$ cat config.mk
export PLATFORM = ihp-sg13g2
export DESIGN_NAME = multi_tick_generator
export DESIGN_NICKNAME = d
export VERILOG_FILES = /design/src/rtl/tick_gen_pkg.sv /design/src/rtl/tick_chan.sv /design/src/rtl/multi_tick_generator.sv
export SDC_FILE = /design/constraint.sdc
export NUM_CORES = 1
export LEC_CHECK = 0
export BUFFER_PORTS_ARGS = -buffer_cell sg13g2_buf_1
export CAP_MARGIN = 20
export CORE_MARGIN = 18
export CORE_UTILIZATION = 48
export CTS_CLUSTER_DIAMETER = 80
export DETAILED_ROUTE_END_ITERATION = 8
export GPL_TIMING_DRIVEN = 0
export PLACE_DENSITY = 0.69
export SLEW_MARGIN = 20
export SYNTH_ARGS = -nofsm -noshare
export SYNTH_HDL_FRONTEND = slang
export SYNTH_SLANG_ARGS = --single-unit
$ cat constraint.sdc
create_clock -name clk -period 2.4 [get_ports clk]
set_clock_uncertainty 0.1 [all_clocks]
set_input_delay 0.12 -clock clk [delete_from_list [all_inputs] [get_ports clk]]
set_output_delay 0.12 -clock clk [all_outputs]
set_load 0.01 [all_outputs]
$ cat src/rtl/tick_gen_pkg.sv
// Shared types and defaults for the multi-channel tick generator.
//   CNT_W_DEFAULT   : default divisor/counter width (100 MHz down to 1 Hz fits in 27 bits)
//   DEF_DIV_DEFAULT : default reset divisor (1 kHz ticks from a 100 MHz clock)
//   ch_idx_t        : channel index carried on the write port
//   div_t           : divisor at the default width
package tick_gen_pkg;

  localparam int unsigned CNT_W_DEFAULT   = 27;
  localparam int unsigned DEF_DIV_DEFAULT = 100000;
  localparam int unsigned MAX_CH          = 8;

  typedef logic [2:0]               ch_idx_t;
  typedef logic [CNT_W_DEFAULT-1:0] div_t;

endpackage

$ cat src/rtl/tick_chan.sv
// One tick channel: free-running divider with a double-buffered divisor.
//   clk_i       : system clock
//   rst_ni      : synchronous active-low reset
//   en_i        : count enable; low freezes the counter and forces tick low
//   sync_clr_i  : zero the counter and apply any pending divisor
//   wr_i        : divisor write strobe already decoded for this channel
//   wr_div_i    : divisor value to write
//   tick_o      : registered one-cycle pulse on each wrap
//   pend_o      : a written divisor is waiting to become active
module tick_chan
  import tick_gen_pkg::*;
#(
  parameter int unsigned CNT_W   = CNT_W_DEFAULT,
  parameter int unsigned DEF_DIV = DEF_DIV_DEFAULT
) (
  input  logic             clk_i,
  input  logic             rst_ni,
  input  logic             en_i,
  input  logic             sync_clr_i,
  input  logic             wr_i,
  input  logic [CNT_W-1:0] wr_div_i,
  output logic             tick_o,
  output logic             pend_o
);

  localparam logic [CNT_W-1:0] DefDiv = CNT_W'(DEF_DIV);
  localparam logic [CNT_W-1:0] One    = CNT_W'(1);

  logic [CNT_W-1:0] cnt_q, cnt_d;
  logic [CNT_W-1:0] act_div_q, act_div_d;
  logic [CNT_W-1:0] pend_div_q, pend_div_d;
  logic             pend_q, pend_d;
  logic             tick_q, tick_d;

  logic running;
  logic wrap;
  logic apply;

  always_comb begin
    running    = en_i && (act_div_q != '0);
    wrap       = running && (cnt_q == act_div_q - One);
    apply      = 1'b0;
    cnt_d      = cnt_q;
    act_div_d  = act_div_q;
    pend_div_d = pend_div_q;
    pend_d     = pend_q;
    tick_d     = 1'b0;

    if (sync_clr_i) begin
      cnt_d = '0;
      apply = 1'b1;
    end else if (running) begin
      if (wrap) begin
        cnt_d  = '0;
        tick_d = 1'b1;
        apply  = 1'b1;
      end else begin
        cnt_d = cnt_q + One;
      end
    end else begin
      // Idle channel: a new divisor may land at any time. Restart the period
      // when it does so the counter can never sit above the new divisor.
      apply = 1'b1;
      if (pend_q || wr_i) begin
        cnt_d = '0;
      end
    end

    // When not pending, pend_div_q already equals act_div_q, so applying is harmless.
    if (apply) begin
      act_div_d  = wr_i ? wr_div_i : pend_div_q;
      pend_div_d = act_div_d;
      pend_d     = 1'b0;
    end else if (wr_i) begin
      pend_div_d = wr_div_i;
      pend_d     = 1'b1;
    end
  end

  always_ff @(posedge clk_i) begin
    if (!rst_ni) begin
      cnt_q      <= '0;
      act_div_q  <= DefDiv;
      pend_div_q <= DefDiv;
      pend_q     <= 1'b0;
      tick_q     <= 1'b0;
    end else begin
      cnt_q      <= cnt_d;
      act_div_q  <= act_div_d;
      pend_div_q <= pend_div_d;
      pend_q     <= pend_d;
      tick_q     <= tick_d;
    end
  end

  assign tick_o = tick_q;
  assign pend_o = pend_q;

endmodule

$ cat src/rtl/multi_tick_generator.sv
// N_CH independent programmable tick channels sharing enable, clear and a write port.
//   clk      : system clock
//   rstn     : synchronous active-low reset
//   en       : global count enable
//   sync_clr : zero all counters together, applying pending divisors
//   wr_en    : divisor write strobe
//   wr_ch    : channel index for the write (indices >= N_CH are ignored)
//   wr_div   : new divisor
//   tick     : per-channel one-cycle enable pulse
//   pend     : per-channel "written divisor not yet active"
module multi_tick_generator
  import tick_gen_pkg::*;
#(
  parameter int unsigned N_CH    = 4,
  parameter int unsigned CNT_W   = CNT_W_DEFAULT,
  parameter int unsigned DEF_DIV = DEF_DIV_DEFAULT
) (
  input  logic             clk,
  input  logic             rstn,
  input  logic             en,
  input  logic             sync_clr,
  input  logic             wr_en,
  input  logic [2:0]       wr_ch,
  input  logic [CNT_W-1:0] wr_div,
  output logic [N_CH-1:0]  tick,
  output logic [N_CH-1:0]  pend
);

  ch_idx_t         wr_idx;
  logic [N_CH-1:0] wr_hit;

  assign wr_idx = wr_ch;

  // Only indices that exist get a strobe, so out-of-range writes fall through.
  always_comb begin
    wr_hit = '0;
    for (int unsigned i = 0; i < N_CH; i++) begin
      wr_hit[i] = wr_en && (wr_idx == ch_idx_t'(i));
    end
  end

  for (genvar g = 0; g < N_CH; g++) begin : g_chan
    tick_chan #(
      .CNT_W   (CNT_W),
      .DEF_DIV (DEF_DIV)
    ) u_chan (
      .clk_i      (clk),
      .rst_ni     (rstn),
      .en_i       (en),
      .sync_clr_i (sync_clr),
      .wr_i       (wr_hit[g]),
      .wr_div_i   (wr_div),
      .tick_o     (tick[g]),
      .pend_o     (pend[g])
    );
  end

endmodule

# Yosys cells after proc, flatten, opt, wreduce, memory -nomap -nowiden
# Cells that the tools add are included.
# W data, S select, Z words.
[op_classes]
add_sub_neg = 8
eq_ne = 7
muxes = 28
bitwise_logic = 5
n_reduce_logical = 34
[ops]
columns = ["operator", "count"]
rows = [
  ["$mux W27", 16],
  ["$add A27 B1 Y27 const B", 4],
  ["$eq A27 B27 Y1", 4],
  ["$reduce_bool A27 Y1", 4],
  ["$sub A27 B1 Y27 const B", 4],
  ["$logic_and A1 B1 Y1", 12],
  ["$mux W1", 12],
  ["$reduce_or A3 Y1", 4],
  ["$reduce_or A2 Y1", 5],
  ["$reduce_bool A2 Y1", 4],
  ["$eq A3 B2 Y1 const B", 2],
  ["$not A1 Y1", 5],
  ["$logic_or A1 B1 Y1", 4],
  ["$eq A3 B1 Y1 const B", 1],
  ["$logic_not A3 Y1", 1],
]
[word_totals]
register_bits = 332
in_bits = 35
output_inout_bits = 8
word_cells = 102

# Logic depth before layout (Yosys ltp)
# Gate-level depths: netlist (run 1).
[depth]
depth_word = 7
depth_mapped = 16

# By module
# Synthesis (run 1) repeated with hierarchy kept, for this count alone.
[unflattened]
hier_cells = 2681
area_unflattened_um2 = 40346.7
[modules_own_cells]
columns = ["mod", "n_inst", "cells_each", "area_per_inst_um2"]
rows = [
  ["tick_chan at g_chan[0].u_chan ...", 3, 668, 10015.5],
  ["tick_chan at g_chan[2].u_chan", 1, 670, 10238.6],
  ["multi_tick_generator", 1, 7, 61.7],
]

# Worst setup path after synthesis (run 1)
# No wires, ideal clock.
[synth_path]
path_type = "register -> register"
startpoint = "register g_chan[3].u_chan.act_div_q[0]"
endpoint = "register g_chan[3].u_chan.act_div_q[10]"
t_arrival_ps = 1879
slack_ps = 303
path_stages_with_launch = 14
path_buffers = 4
cell_sequence = "dfrbpq_1 buf_8 nor4_2 and3_1 buf_8 nand4_1 mux2_1 a221oi_1 and4_2 a21oi_2 and2_2 buf_16 buf_16 mux2_1"
[synth_between]
elab_chain_len = 6
word_cells_on_any_way = 8
classes_between = "add/sub: 1; eq/ne: 1; mux: 3; reduce/logical: 3"
[synth_lines]
columns = ["element", "line", "text"]
rows = [
  ["start, declared", "tick_chan.sv:30", "logic [CNT_W-1:0] act_div_q, act_div_d;"],
  ["start signal, assigned", "tick_chan.sv:83", "act_div_q <= DefDiv;"],
  ["start signal, assigned", "tick_chan.sv:89", "act_div_q <= act_div_d;"],
  ["$sub A27 B1 Y27 or $reduce_bool A27 Y1 (tied branches)", "tick_chan.sv:41, tick_chan.sv:40", ""],
  ["$eq A27 B27 Y1 or $logic_and A1 B1 Y1 (tied branches)", "tick_chan.sv:41, tick_chan.sv:40", ""],
  ["$logic_and A1 B1 Y1", "tick_chan.sv:41", "wrap = running && (cnt_q == act_div_q - One);"],
  ["$mux W1", "tick_chan.sv:53", "if (wrap) begin"],
  ["$mux W1 *", "tick_chan.sv:52", "end else if (running) begin"],
  ["$mux W1 *", "tick_chan.sv:49", "if (sync_clr_i) begin"],
]
# Every way passes the cells marked *; elsewhere a longest branch is shown, timed or not.
# A chain may end at the register's enable or synchronous reset.

# Worst setup path in the final report (run 1)
[layout_path]
startpoint = "register g_chan[1].u_chan.act_div_q[2]"
endpoint = "register g_chan[1].u_chan.act_div_q[14]"
[layout_between]
elab_chain_len = 6
word_cells_on_any_way = 8
classes_between = "add/sub: 1; eq/ne: 1; mux: 3; reduce/logical: 3"
[layout_lines]
columns = ["element", "line"]
rows = [
  ["start, declared", "tick_chan.sv:30"],
  ["start signal, assigned", "tick_chan.sv:83"],
  ["start signal, assigned", "tick_chan.sv:89"],
  ["$sub A27 B1 Y27 or $reduce_bool A27 Y1 (tied branches)", "tick_chan.sv:41, tick_chan.sv:40"],
  ["$eq A27 B27 Y1 or $logic_and A1 B1 Y1 (tied branches)", "tick_chan.sv:41, tick_chan.sv:40"],
  ["$logic_and A1 B1 Y1", "tick_chan.sv:41"],
  ["$mux W1", "tick_chan.sv:53"],
  ["$mux W1 *", "tick_chan.sv:52"],
  ["$mux W1 *", "tick_chan.sv:49"],
]
# Marks and branches as above.

==> results of run 1 <==
-- layout make-up --
| cell class | instances | area (um2) |
|---|---|---|
| Clock buffer | 57 | 2390 |
| Buffer | 262 | 3204 |
| Clock inverter | 1 | 10.89 |
| Timing Repair Buffer | 221 | 2368 |
| Tie cell | 332 | 2410 |
| Fill cell | 3901 | 30970 |
| Sequential cell | 332 | 16290 |
| Multi-Input combinational cell | 1457 | 17010 |
| Inverter | 61 | 337.5 |
-- final timing paths --
check	startpoint	end	slack (ns)	cells after the start
setup / recovery	g_chan[1].u_chan.act_div_q[2]$_SDFFE_PN0P_	g_chan[1].u_chan.act_div_q[14]$_SDFFE_PN0P_	-0.05	18
hold / removal	rstn	g_chan[2].u_chan.pend_div_q[0]$_SDFF_PN0_	0.04	3
setup reg to reg	g_chan[1].u_chan.act_div_q[2]$_SDFFE_PN0P_	g_chan[1].u_chan.act_div_q[14]$_SDFFE_PN0P_	-0.05	18
hold reg to reg	g_chan[0].u_chan.cnt_q[3]$_SDFFE_PP0P_	g_chan[0].u_chan.cnt_q[3]$_SDFFE_PP0P_	0.22	2
-- layout by cell type, fill, tap and decap left out, drive strengths merged, types with 15 or more instances in the layout --
| master | synthesis | routed |
|---|---|---|
| a21o | 38 | 38 |
| a21oi | 31 | 31 |
| a22oi | 15 | 15 |
| and2 | 171 | 171 |
| and3 | 35 | 35 |
| and4 | 23 | 23 |
| buf | 273 | 534 |
| dfrbpq | 332 | 332 |
| inv | 61 | 62 |
| mux2 | 195 | 195 |
| nand2 | 99 | 99 |
| nand2b | 41 | 41 |
| nand3 | 79 | 79 |
| nand3b | 17 | 17 |
| nand4 | 74 | 74 |
| nor2 | 174 | 174 |
| nor2b | 36 | 36 |
| nor3 | 73 | 73 |
| nor4 | 52 | 52 |
| o21ai | 43 | 43 |
| or2 | 26 | 26 |
| or3 | 17 | 17 |
| tiehi | 1 | 332 |
| xnor2 | 94 | 94 |
| xor2 | 99 | 99 |
-- cells by family (layout without fill, tap and decap cells) --
family          after synthesis  in the layout
flops                       332            332
xor+xnor                    193            193
other cells                   1            332
mux                         195            195
buf+inv                     340            602
simple gates                930            930
compound gates              139            139
-- per-stage QoR --
step	TNS, ns	power (W)	hold slack (ns)	instance area (um2)
after floorplan	0	0.008054	0.1590	38990
after global placement	-0.6834	0.008208	0.2076	39260
after detailed placement	-65.33	0.008251	0.2123	39820
after CTS	-0.01104	0.01312	0.01784	42800
after global routing	-10.72	0.01346	0.002722	44020
final	-0.8592	0.01315	0.03921	44020
-- registers in the layout, indices dropped and copies added, names as in the netlist --
name / cells
g_chan.u_chan.cnt_q: 108
g_chan.u_chan.pend_o: 4
g_chan.u_chan.tick_o: 4
g_chan.u_chan.act_div_q: 108
g_chan.u_chan.pend_div_q: 108
-- power by group --
part	switching, W	internal, W
sequential	0.0000315	0.00750
combinational	0.000407	0.000353
clock	0.00169	0.00317
total	0.00213	0.0110
-- tightest hold or removal path, stage by stage --
cell           delay [ns]
sg13g2_buf_1         0.11
sg13g2_buf_1         0.11
sg13g2_and2_1        0.08
-- layer usage --
| metal | up-vias | share of wire (%) | GRT usage, % |
|---|---|---|---|
| Metal2 | 7027 | 55 | 23.63 |
| Metal5 | - | 0.0070 | 0 |
| Metal4 | 2 | 2.4 | 0.1529 |
| Metal3 | 316 | 42 | 14.55 |
| Metal1 | 8245 | - | - |
-- what timing repair did --
item	4_1_cts	5_1_grt
cloned	0	0
endpoints found under the setup margin	198	157
gates resized for setup	74	101
setup buffers	29	78
pin swaps	26	55
==> impl_summary.txt, run 1 <==
----------------------------------------------------
[Outcome]
  Run status ... finished, violations left
  Failing checks ... negative setup slack

[Global routing]
  Wire length of the first global-routing pass ... between 100000 and 150000 um
  Aggregate global-route resource usage ... 9.349%
  Vias in the first global route ... between 15000 and 20000
  Pin count of the biggest net entering global routing ... 9
  Total gr overflow ... 0
  Initial antenna violation count ... 0

[Worst setup path]
  Worst path buffer plus inverter count ... 9
  CP Class ... reg2reg
  Crit path largest cell delay ... 0.22 ns
  Worst Setup End Kind ... register
  Cell family contributing the most delay on the critical path ... simple AND/OR/NAND/NOR gates
  Arrival time of the worst setup path ... 2.56 ns
  Largest fanout on the critical path ... 8
  Slowest library cell on the worst path ... sg13g2_or4_1
  Cell chain of the critical path ... or4_1 -> buf_8 -> or4_1 -> buf_8 -> buf_16 -> buf_16 -> nor3_2 -> xnor2_1 -> nand3b_1 -> buf_1 -> nor4_2 -> nand4_1 -> buf_2 -> buf_1 -> buf_2 -> buf_8 -> and3_1 -> a21o_1
  WP data required ... between 2 and 3 ns
  Most common cell type on the critical path ... sg13g2_buf_8
  Startpoint Class ... register

[Synthesis]
  Dominant synthesized flop cell ... sg13g2_dfrbpq_1
  YS warnings ... 1
  Unique cell type count in the Yosys netlist ... 41
  Multiplexer fraction of the synthesized cell area ... 9.671%
  Cell with the most instances after synthesis ... sg13g2_dfrbpq_1
  Post-synth top area share ... between 40 and 50%
  Library cell occupying the most area in the post-synthesis netlist ... sg13g2_dfrbpq_1
  Cell types occupying the most area after synthesis ... sg13g2_dfrbpq_1, sg13g2_mux2_1, sg13g2_and2_1
  Synthesized area ... between 30000 and 40000 um2
  Simple logic cell fraction of the synthesized area ... 24.45%
  Main combinational cell family by area after synthesis ... simple AND/OR/NAND/NOR gates
  Synthesis-stage register bit count ... 332
  Most numerous cell types in the synthesized netlist ... sg13g2_dfrbpq_1, sg13g2_mux2_1, sg13g2_buf_1
  Complex-gate fraction of the synthesized area ... 4.125%
  Avg Synthesized Cell Area ... 17.18 um2
  Number of cells produced by synthesis ... 2130
  Proportion of synthesized chip area in sequential cells ... between 40% and 50%
  Post-synthesis share of cell area spent on xor and xnor gates ... approximately 7.7%

[Timing]
  RSZ-0062 raised after global routing ... true
  Total count of max-transition violations in the final report ... 0
  Slew of the pin with the lowest slew margin ... about 0.42 ns
  Period utilisation layout ... 102.1%
  Peak Freq ... 0.4079 GHz
  Fin crit period ... roughly 2.5 ns
  Number of max-fanout violations in the final report ... 0
  Tightest slew margin relative to the limit ... between 80% and 90%
  Post-route setup slack ... -0.05131 ns
  Number of setup violations in the final report ... 33
  Final Hold Violating Endpoints ... 0

[Placed design]
  Half-perimeter wire length after placement ... roughly 54000 um
  Post-place setup slack ... -0.8154 ns
  Final weighted congestion in routability-driven placement ... ~0.45
  Count of input and output buffers ... 38
  # placed instances ... ~2600

[Clocking]
  Inserted Clock Buffers ... between 50 and 60
  CTS Buffer Depth ... 3
  Clock tree from TritonCTS ... done
  Root buf cell ... sg13g2_buf_8
  H-Tree Level Count ... 3
  Clock transition at the registers of the reported paths ... ~0.03 ns
  Count of clock tree sinks ... 332
  Insertion delay to the later sink of the worst-skew pair ... roughly 0.33 ns
  Hold buffer count at cts ... 0

[Drt]
  Initial DRT Pass Iterations ... 5
  First DRT Iteration DRCs ... between 1000 and 1500
  Routed Wire Length ... 71250 um
  Length of routed wiring on Metal2 ... 39490 um
  Via Count ... between 15000 and 20000
  Wire length on Metal3 ... around 30000 um
  Routed length per instance ... roughly 26 um
  Post-DRT Antenna Nets ... 0
  DR DRC count ... 0
  Post-DR vias/cell ... around 5.7
  Detail Route Metal4 WL ... 1713 um

[Min path]
  Hold/Removal Path Class ... in2reg

[Cells and area]
  Core utilization of the finished layout ... between 50% and 60%
  Layout overhead on the synthesized area ... 20.32%
  Number of cells in the finished layout apart from fillers ... between 2000 and 3000
  N_diodes ... 0
  Fraction of layout cells with a size suffix above 1 ... between 10 and 15%
  Number of nets in the layout ... around 2800

[Floorplan]
  Number of tap cells inserted ... 0
  Die outline area ... roughly 97000 um2
  Row Count ... a little over 70
  Die boundary height ... around 310 um
  Placeable core region ... approximately 75000 um2
  Initial standard-cell utilization of the core ... about half
  DIE WIDTH ... around 310 um
  Total I/O pin count ... 43

[Run]
  Max-cap violations ... 0

[Power and ir drop]
  IR drop worst, VDD ... between 10000 and 15000 uV
  Leakage power ... about 2200 nW
  Pwr dens ... roughly 300 nW/um2

----------------------------------------------------
(Power assumes the default switching activity.)
==> run 2: changes to the inputs <==
Settings changed: PLACE_DENSITY 0.69 to 0.72, SKIP_LAST_GASP set to 1.
Clock period 2.4 ns to 2.1 ns, I/O delays scaled along.
==> impl_summary.txt, run 2 (synthesis gave the netlist of run 1 again) <==
----------------------------------------------------
[Placed design]
  Final weighted congestion in routability-driven placement ... about 0.45
  Count of input and output buffers ... 38
  Post-place setup slack ... -1.106 ns
  Half-perimeter wire length after placement ... 54140 um

[Timing]
  Post-route setup slack ... -0.2397 ns
  Number of max-fanout violations in the final report ... 0
  Period utilisation layout ... 111.4%
  Total count of max-transition violations in the final report ... 0
  Number of setup violations in the final report ... between 200 and 250
  Final hold slack ... 0.03559 ns
  Fin crit period ... 2.340 ns
  RSZ-0062 raised after global routing ... true
  Post-route setup TNS ... -25.62 ns
  Final Hold Violating Endpoints ... 0
  Peak Freq ... 0.4274 GHz
  Tightest slew margin relative to the limit ... 83.82%
  Slew of the pin with the lowest slew margin ... approximately 0.4 ns

[Floorplan]
  Initial standard-cell utilization of the core ... a little under 50%
  Number of tap cells inserted ... 0
  Placeable core region ... between 70000 and 80000 um2
  Die outline area ... 97390 um2
  DIE WIDTH ... roughly 310 um
  Total I/O pin count ... 43
  Die boundary height ... approximately 310 um
  Row Count ... between 70 and 80

[Cells and area]
  Fraction of layout cells with a size suffix above 1 ... roughly 15%
  Number of nets in the layout ... around 2800
  Layout overhead on the synthesized area ... 24.11%
  Highest-count cells in the layout ignoring fill and taps ... sg13g2_buf_1, sg13g2_tiehi, sg13g2_dfrbpq_1
  Core utilization of the finished layout ... 60.55%
  Largest regs ... g_chan.u_chan.act_div_q (108), g_chan.u_chan.cnt_q (108), g_chan.u_chan.pend_div_q (108)
  N_diodes ... 0
  Final-layout fill cell count ... between 3000 and 4000
  Most frequent standard cell in the layout excluding fill and tap cells ... sg13g2_buf_1

[Clocking]
  CTS Buffer Depth ... 3
  H-Tree Level Count ... 3
  Hold buffer count at cts ... 0
  Insertion delay to the later sink of the worst-skew pair ... 0.33 ns
  Clock transition at the registers of the reported paths ... approximately 0.030 ns
  Clock tree from TritonCTS ... done
  Count of clock tree sinks ... between 300 and 400
  Root buf cell ... sg13g2_buf_8
  Inserted Clock Buffers ... slightly above 50

[Worst setup path]
  Launch point of the critical path ... g_chan[0].u_chan.act_div_q[14]$_SDFFE_PN0P_
  Startpoint of the most critical register-to-register path ... g_chan[0].u_chan.act_div_q[14]$_SDFFE_PN0P_
  Largest fanout on the critical path ... 4
  WP data required ... around 2.2 ns
  Arrival time of the worst setup path ... roughly 2.5 ns
  CP Class ... reg2reg
  Worst Setup End Kind ... register
  Startpoint Class ... register

[Global routing]
  Wire length of the first global-routing pass ... between 100000 and 150000 um
  Aggregate global-route resource usage ... approximately a tenth
  Initial antenna violation count ... 0
  Total gr overflow ... 0
  Vias in the first global route ... 16170
  Pin count of the biggest net entering global routing ... 9

[Power and ir drop]
  Total power ... 0.01515 W
  IR drop worst, VDD ... ~8500 uV
  Leakage power ... roughly 2200 nW
  Pwr dens ... ~330 nW/um2

[Outcome]
  Failing checks ... negative setup slack
  Run status ... finished, violations left

[Min path]
  Hold/Removal Path Class ... in2reg
  Hold path startpoint ... wr_div[16]

[Drt]
  Routed length per instance ... roughly 27 um
  Initial DRT Pass Iterations ... 5
  Post-DR vias/cell ... 5.862
  First DRT Iteration DRCs ... between 800 and 900
  Routed Wire Length ... about 74000 um
  Post-DRT Antenna Nets ... 0
  Via Count ... roughly 16000
  DR DRC count ... 0

[Run]
  Max-cap violations ... 0

----------------------------------------------------
[run 2: changes by cell type in the layout (fill, tap and decap cells not counted), moves of 7 or more]
cell	delta
sg13g2_nor2_2	+56
sg13g2_dfrbpq_1	-10
sg13g2_a21oi_1	-8
sg13g2_nor2_1	-56
sg13g2_buf_16	+26
sg13g2_nor4_2	+7
sg13g2_dfrbpq_2	+10
sg13g2_nor4_1	-7
sg13g2_a21oi_2	+8
[run 2: path summary, 6_finish.rpt]
check,to,slack (ns),cells after the start
worst max-delay path,g_chan[0].u_chan.act_div_q[5]$_SDFFE_PN1P_,-0.24,14
worst min-delay path,g_chan[0].u_chan.pend_div_q[16]$_SDFF_PN1_,0.04,3
worst max register to register,g_chan[0].u_chan.act_div_q[5]$_SDFFE_PN1P_,-0.24,14
worst min register to register,g_chan[3].u_chan.pend_div_q[7]$_SDFF_PN1_,0.24,2
[run 2: metrics by stage]
step	cells	instance area [um2]
after floorplan	2461	38990
after global placement	2499	39260
after detailed placement	2575	39820
after CTS	2729	44960
after global routing	2738	45410
final	2738	45410
[run 2: repair_timing]
action                     in CTS  in global routing
hold endpoints to repair        0                  0
setup buffers                 117                 35
cloned                          0                  0
pin swaps                     153                 59
setup endpoints to repair     223                222
resized for setup             282                 72
[run 2: cell type report]
| class | count | area, um2 | share of cell area (%) |
|---|---|---|---|
| clock inverters | 4 | 21.77 | 0.04795 |
| inverters | 61 | 337.5 | 0.7432 |
| flip-flops and latches | 332 | 16300 | 35.91 |
| clock buffers | 57 | 2390 | 5.263 |
| plain buffers | 246 | 3072 | 6.765 |
| multi-input cells | 1457 | 17390 | 38.30 |
| repair buffers | 249 | 3482 | 7.668 |
| tie cells | 332 | 2410 | 5.306 |
[run 2: routing by layer]
| layer | up-vias | GRT usage [%] | routed length (um) |
|---|---|---|---|
| Metal4 | 2 | 0.2184 | 2720 |
| Metal2 | 7355 | 25.42 | 40760 |
| Metal3 | 429 | 14.51 | 30340 |
| Metal5 | - | 0 | 33 |
| Metal1 | 8264 | - | - |
[run 2: worst max-delay path: stages (launching register included)]
cell             delay (ns)
sg13g2_dfrbpq_1        0.24
sg13g2_nor3_2          0.14
sg13g2_nand4_1         0.18
sg13g2_nor4_2          0.23
sg13g2_buf_4           0.17
sg13g2_nand3_1         0.10
sg13g2_and2_1          0.12
sg13g2_nor4_2          0.13
sg13g2_nand4_1         0.19
sg13g2_nand4_1         0.13
sg13g2_buf_8           0.11
sg13g2_buf_16          0.07
sg13g2_buf_2           0.09
sg13g2_buf_16          0.08
sg13g2_mux2_1          0.15
[run 2: report_power, final]
part / switching (W) / internal (W) / total, W
Combinational: 0.000492 / 0.000481 / 0.000973
Sequential: 0.0000385 / 0.00858 / 0.00862
Clock: 0.00194 / 0.00362 / 0.00556
==> run 3: changes to the inputs <==
Settings changed: CTS_BUF_LIST set to sg13g2_buf_16, SETUP_SLACK_MARGIN set to 0.1.
==> impl_summary.txt, run 3 (synthesis gave the netlist of run 1 again) <==
----------------------------------------------------
[Power and ir drop]
  Share of power burned in registers ... between 50 and 60%
  Leakage power ... roughly 2100 nW
  Total power ... between 0.015 and 0.02 W
  Net Sw Frac ... ~16%
  IR drop worst, VDD ... between 9000 and 10000 uV
  Pwr dens ... between 300 and 400 nW/um2
  Internal portion of total power ... roughly 0.013 W
  P_sw ... 0.002553 W
  Fraction of power consumed by combinational cells ... roughly 6.8%
  Clk pwr share ... 38.2%

[Clocking]
  Count of clock tree sinks ... between 300 and 400
  CTS Buffer Depth ... 3
  Clock transition at the registers of the reported paths ... 0.02 ns
  Insertion delay to the later sink of the worst-skew pair ... about 0.28 ns
  Clock tree from TritonCTS ... done
  Inserted Clock Buffers ... between 50 and 60
  Root buf cell ... sg13g2_buf_16
  H-Tree Level Count ... 3

[Worst setup path]
  Slowest library cell on the worst path ... sg13g2_or4_1
  Capturing point of the worst reg2reg path ... g_chan[1].u_chan.act_div_q[8]$_SDFFE_PN0P_
  Worst Setup End Kind ... register
  Most common cell type on the critical path ... sg13g2_buf_8
  CP Class ... reg2reg
  Register-to-Register Setup Slack ... -0.30 ns
  Startpoint Class ... register
  Worst path buffer plus inverter count ... 12
  Logic depth of the worst register-to-register path ... 20
  Startpoint of the most critical register-to-register path ... g_chan[1].u_chan.act_div_q[0]$_SDFFE_PN0P_
  Cell chain of the critical path ... buf_2 -> or4_1 -> buf_8 -> or4_1 -> buf_8 -> buf_16 -> buf_16 -> buf_1 -> buf_1 -> xor2_1 -> a22oi_1 -> nor4_2 -> nand4_1 -> buf_2 -> nand3_1 -> buf_8 -> buf_16 -> buf_2 -> buf_8 -> a21o_1
  Arrival time of the worst setup path ... roughly 2.5 ns
  Crit path largest cell delay ... between 0.2 and 0.25 ns
  Largest fanout on the critical path ... 6
  WP data required ... ~2.2 ns
  Cell family contributing the most delay on the critical path ... buffers and inverters

[Drt]
  Post-DR vias/cell ... approximately 5.8
  Post-DRT Antenna Nets ... 0
  Wire length on Metal3 ... around 31000 um
  Detail Route Metal4 WL ... ~2700 um
  Routed Wire Length ... approximately 74000 um
  Length of routed wiring on Metal2 ... slightly above 40000 um
  Via Count ... about 16000
  DR DRC count ... 0
  Routed length per instance ... approximately 26 um
  First DRT Iteration DRCs ... about 900
  Initial DRT Pass Iterations ... 5

[Floorplan]
  Number of tap cells inserted ... 0
  Total I/O pin count ... between 40 and 50
  DIE WIDTH ... 312.1 um
  Row Count ... roughly 70
  Initial standard-cell utilization of the core ... between 40% and 50%
  Die boundary height ... between 300 and 400 um
  Placeable core region ... between 70000 and 80000 um2
  Die outline area ... 97390 um2

[Global routing]
  Pin count of the biggest net entering global routing ... 9
  Vias in the first global route ... between 15000 and 20000
  Total gr overflow ... 0
  Aggregate global-route resource usage ... under 10%
  Wire length of the first global-routing pass ... around 110000 um
  Initial antenna violation count ... 0

[Timing]
  Period utilisation layout ... 114.2%
  Fin crit period ... around 2.4 ns
  Peak Freq ... approximately 0.42 GHz
  Post-route setup TNS ... -51.27 ns
  Tightest slew margin relative to the limit ... between 80% and 90%
  Post-route setup slack ... -0.2983 ns
  Slew of the pin with the lowest slew margin ... around 0.42 ns
  RSZ-0062 raised after global routing ... true
  Final Hold Violating Endpoints ... 0
  Number of max-fanout violations in the final report ... 0
  Number of setup violations in the final report ... about 220
  Total count of max-transition violations in the final report ... 0

[Min path]
  WHS Endpoint ... g_chan[3].u_chan.pend_div_q[7]$_SDFF_PN1_
  Min-Delay Path Depth ... 3
  Hold path startpoint ... wr_div[7]
  Hold/Removal Path Class ... in2reg

[Cells and area]
  Highest-count cells in the layout ignoring fill and taps ... sg13g2_buf_1, sg13g2_tiehi, sg13g2_dfrbpq_1
  N_diodes ... 0
  Largest regs ... g_chan.u_chan.act_div_q (108), g_chan.u_chan.cnt_q (108), g_chan.u_chan.pend_div_q (108)
  Layout overhead on the synthesized area ... 27.87%
  Fraction of layout cells with a size suffix above 1 ... 15.52%
  Number of nets in the layout ... 2828
  Most frequent standard cell in the layout excluding fill and tap cells ... sg13g2_buf_1

[Run]
  Max-cap violations ... 0

[Outcome]
  Failing checks ... negative setup slack
  Run status ... finished, violations left

[Placed design]
  Count of input and output buffers ... 38
  Half-perimeter wire length after placement ... approximately 54000 um
  Final weighted congestion in routability-driven placement ... about 0.45

----------------------------------------------------
-- run 3: cell types whose count changed in the layout (fill, tap and decap cells not counted), moves of 4 or more --
cell	before	now
sg13g2_nor2_1	76	72
sg13g2_buf_2	40	46
sg13g2_dfrbpq_2	22	4
sg13g2_dfrbpq_1	310	328
sg13g2_buf_1	339	364
sg13g2_buf_16	102	120
sg13g2_nor2_2	98	102
sg13g2_buf_8	51	61
-- run 3: through the flow --
stage | instance area [um2] | util, % | setup WS [ns] | instances | hold slack, ns
floorplan | 39070 | - | 0.06592 | 2461 | 0.1440
global placement | 39350 | 52.47 | -0.3058 | 2499 | 0.2055
detailed placement | 39900 | 53.21 | -1.106 | 2575 | 0.2071
CTS | 45430 | 60.58 | -0.3667 | 2746 | 0.01732
global route | 46780 | 62.39 | -0.5003 | 2802 | 0.02772
finish | 46780 | 62.39 | -0.2983 | 2802 | 0.04870
-- run 3: worst max-delay path by stage --
stage / start / end / slack (ns) / depth (start not counted)
2_1_floorplan: g_chan[3].u_chan.act_div_q[1]$_SDFFE_PN0P_ / g_chan[3].u_chan.act_div_q[10]$_SDFFE_PN1P_ / 0.07 / 13
3_3_place_gp: g_chan[0].u_chan.act_div_q[0]$_SDFFE_PN0P_ / g_chan[0].u_chan.act_div_q[21]$_SDFFE_PN0P_ / -0.31 / 14
3_5_place_dp: g_chan[0].u_chan.act_div_q[0]$_SDFFE_PN0P_ / g_chan[0].u_chan.act_div_q[25]$_SDFFE_PN0P_ / -1.11 / 18
4_1_cts: g_chan[1].u_chan.act_div_q[2]$_SDFFE_PN0P_ / g_chan[1].u_chan.act_div_q[21]$_SDFFE_PN0P_ / -0.37 / 19
5_1_grt: g_chan[2].u_chan.act_div_q[4]$_SDFFE_PN0P_ / g_chan[2].u_chan.tick_o$_SDFF_PP0_ / -0.50 / 21
6_report: g_chan[1].u_chan.act_div_q[0]$_SDFFE_PN0P_ / g_chan[1].u_chan.act_div_q[8]$_SDFFE_PN0P_ / -0.30 / 20
-- run 3: layout make-up --
class | count | area, um2
Fill cell | 3633 | 28200
Multi-Input combinational cell | 1457 | 17440
Sequential cell | 332 | 16270
Timing Repair Buffer | 278 | 4039
Buffer | 279 | 3651
Clock buffer | 57 | 2586
Tie cell | 332 | 2410
Inverter | 61 | 337.5
Clock inverter | 6 | 47.17
-- run 3: tightest hold or removal path: cells and delay by family --
family	cells	cell delay [ns]
buffers and inverters	1	0.11
and+or+nand+nor	2	0.15
-- run 3: layer usage --
layer,global-route usage (%),part of all wire [%],vias up
Metal5,0,0.057,-
Metal4,0.1485,3.7,4
Metal3,14.59,41,454
Metal2,24.97,55,7335
Metal1,-,-,8385
-- run 3: timing repair --
item,CTS,global route
setup buffers,108,56
hold buffers,0,0
pin swaps,114,77
setup endpoints to repair,222,224
gates resized for setup,245,100
-- run 3: power groups by stage --
stage          clock network, W  registers, W  logic (W)
6_report                0.00597       0.00861    0.00106
3_3_place_gp                  0       0.00867   0.000714
2_1_floorplan                 0       0.00866   0.000550
3_5_place_dp                  0       0.00867   0.000761
4_1_cts                 0.00600       0.00861   0.000963
5_1_grt                 0.00624       0.00861    0.00114
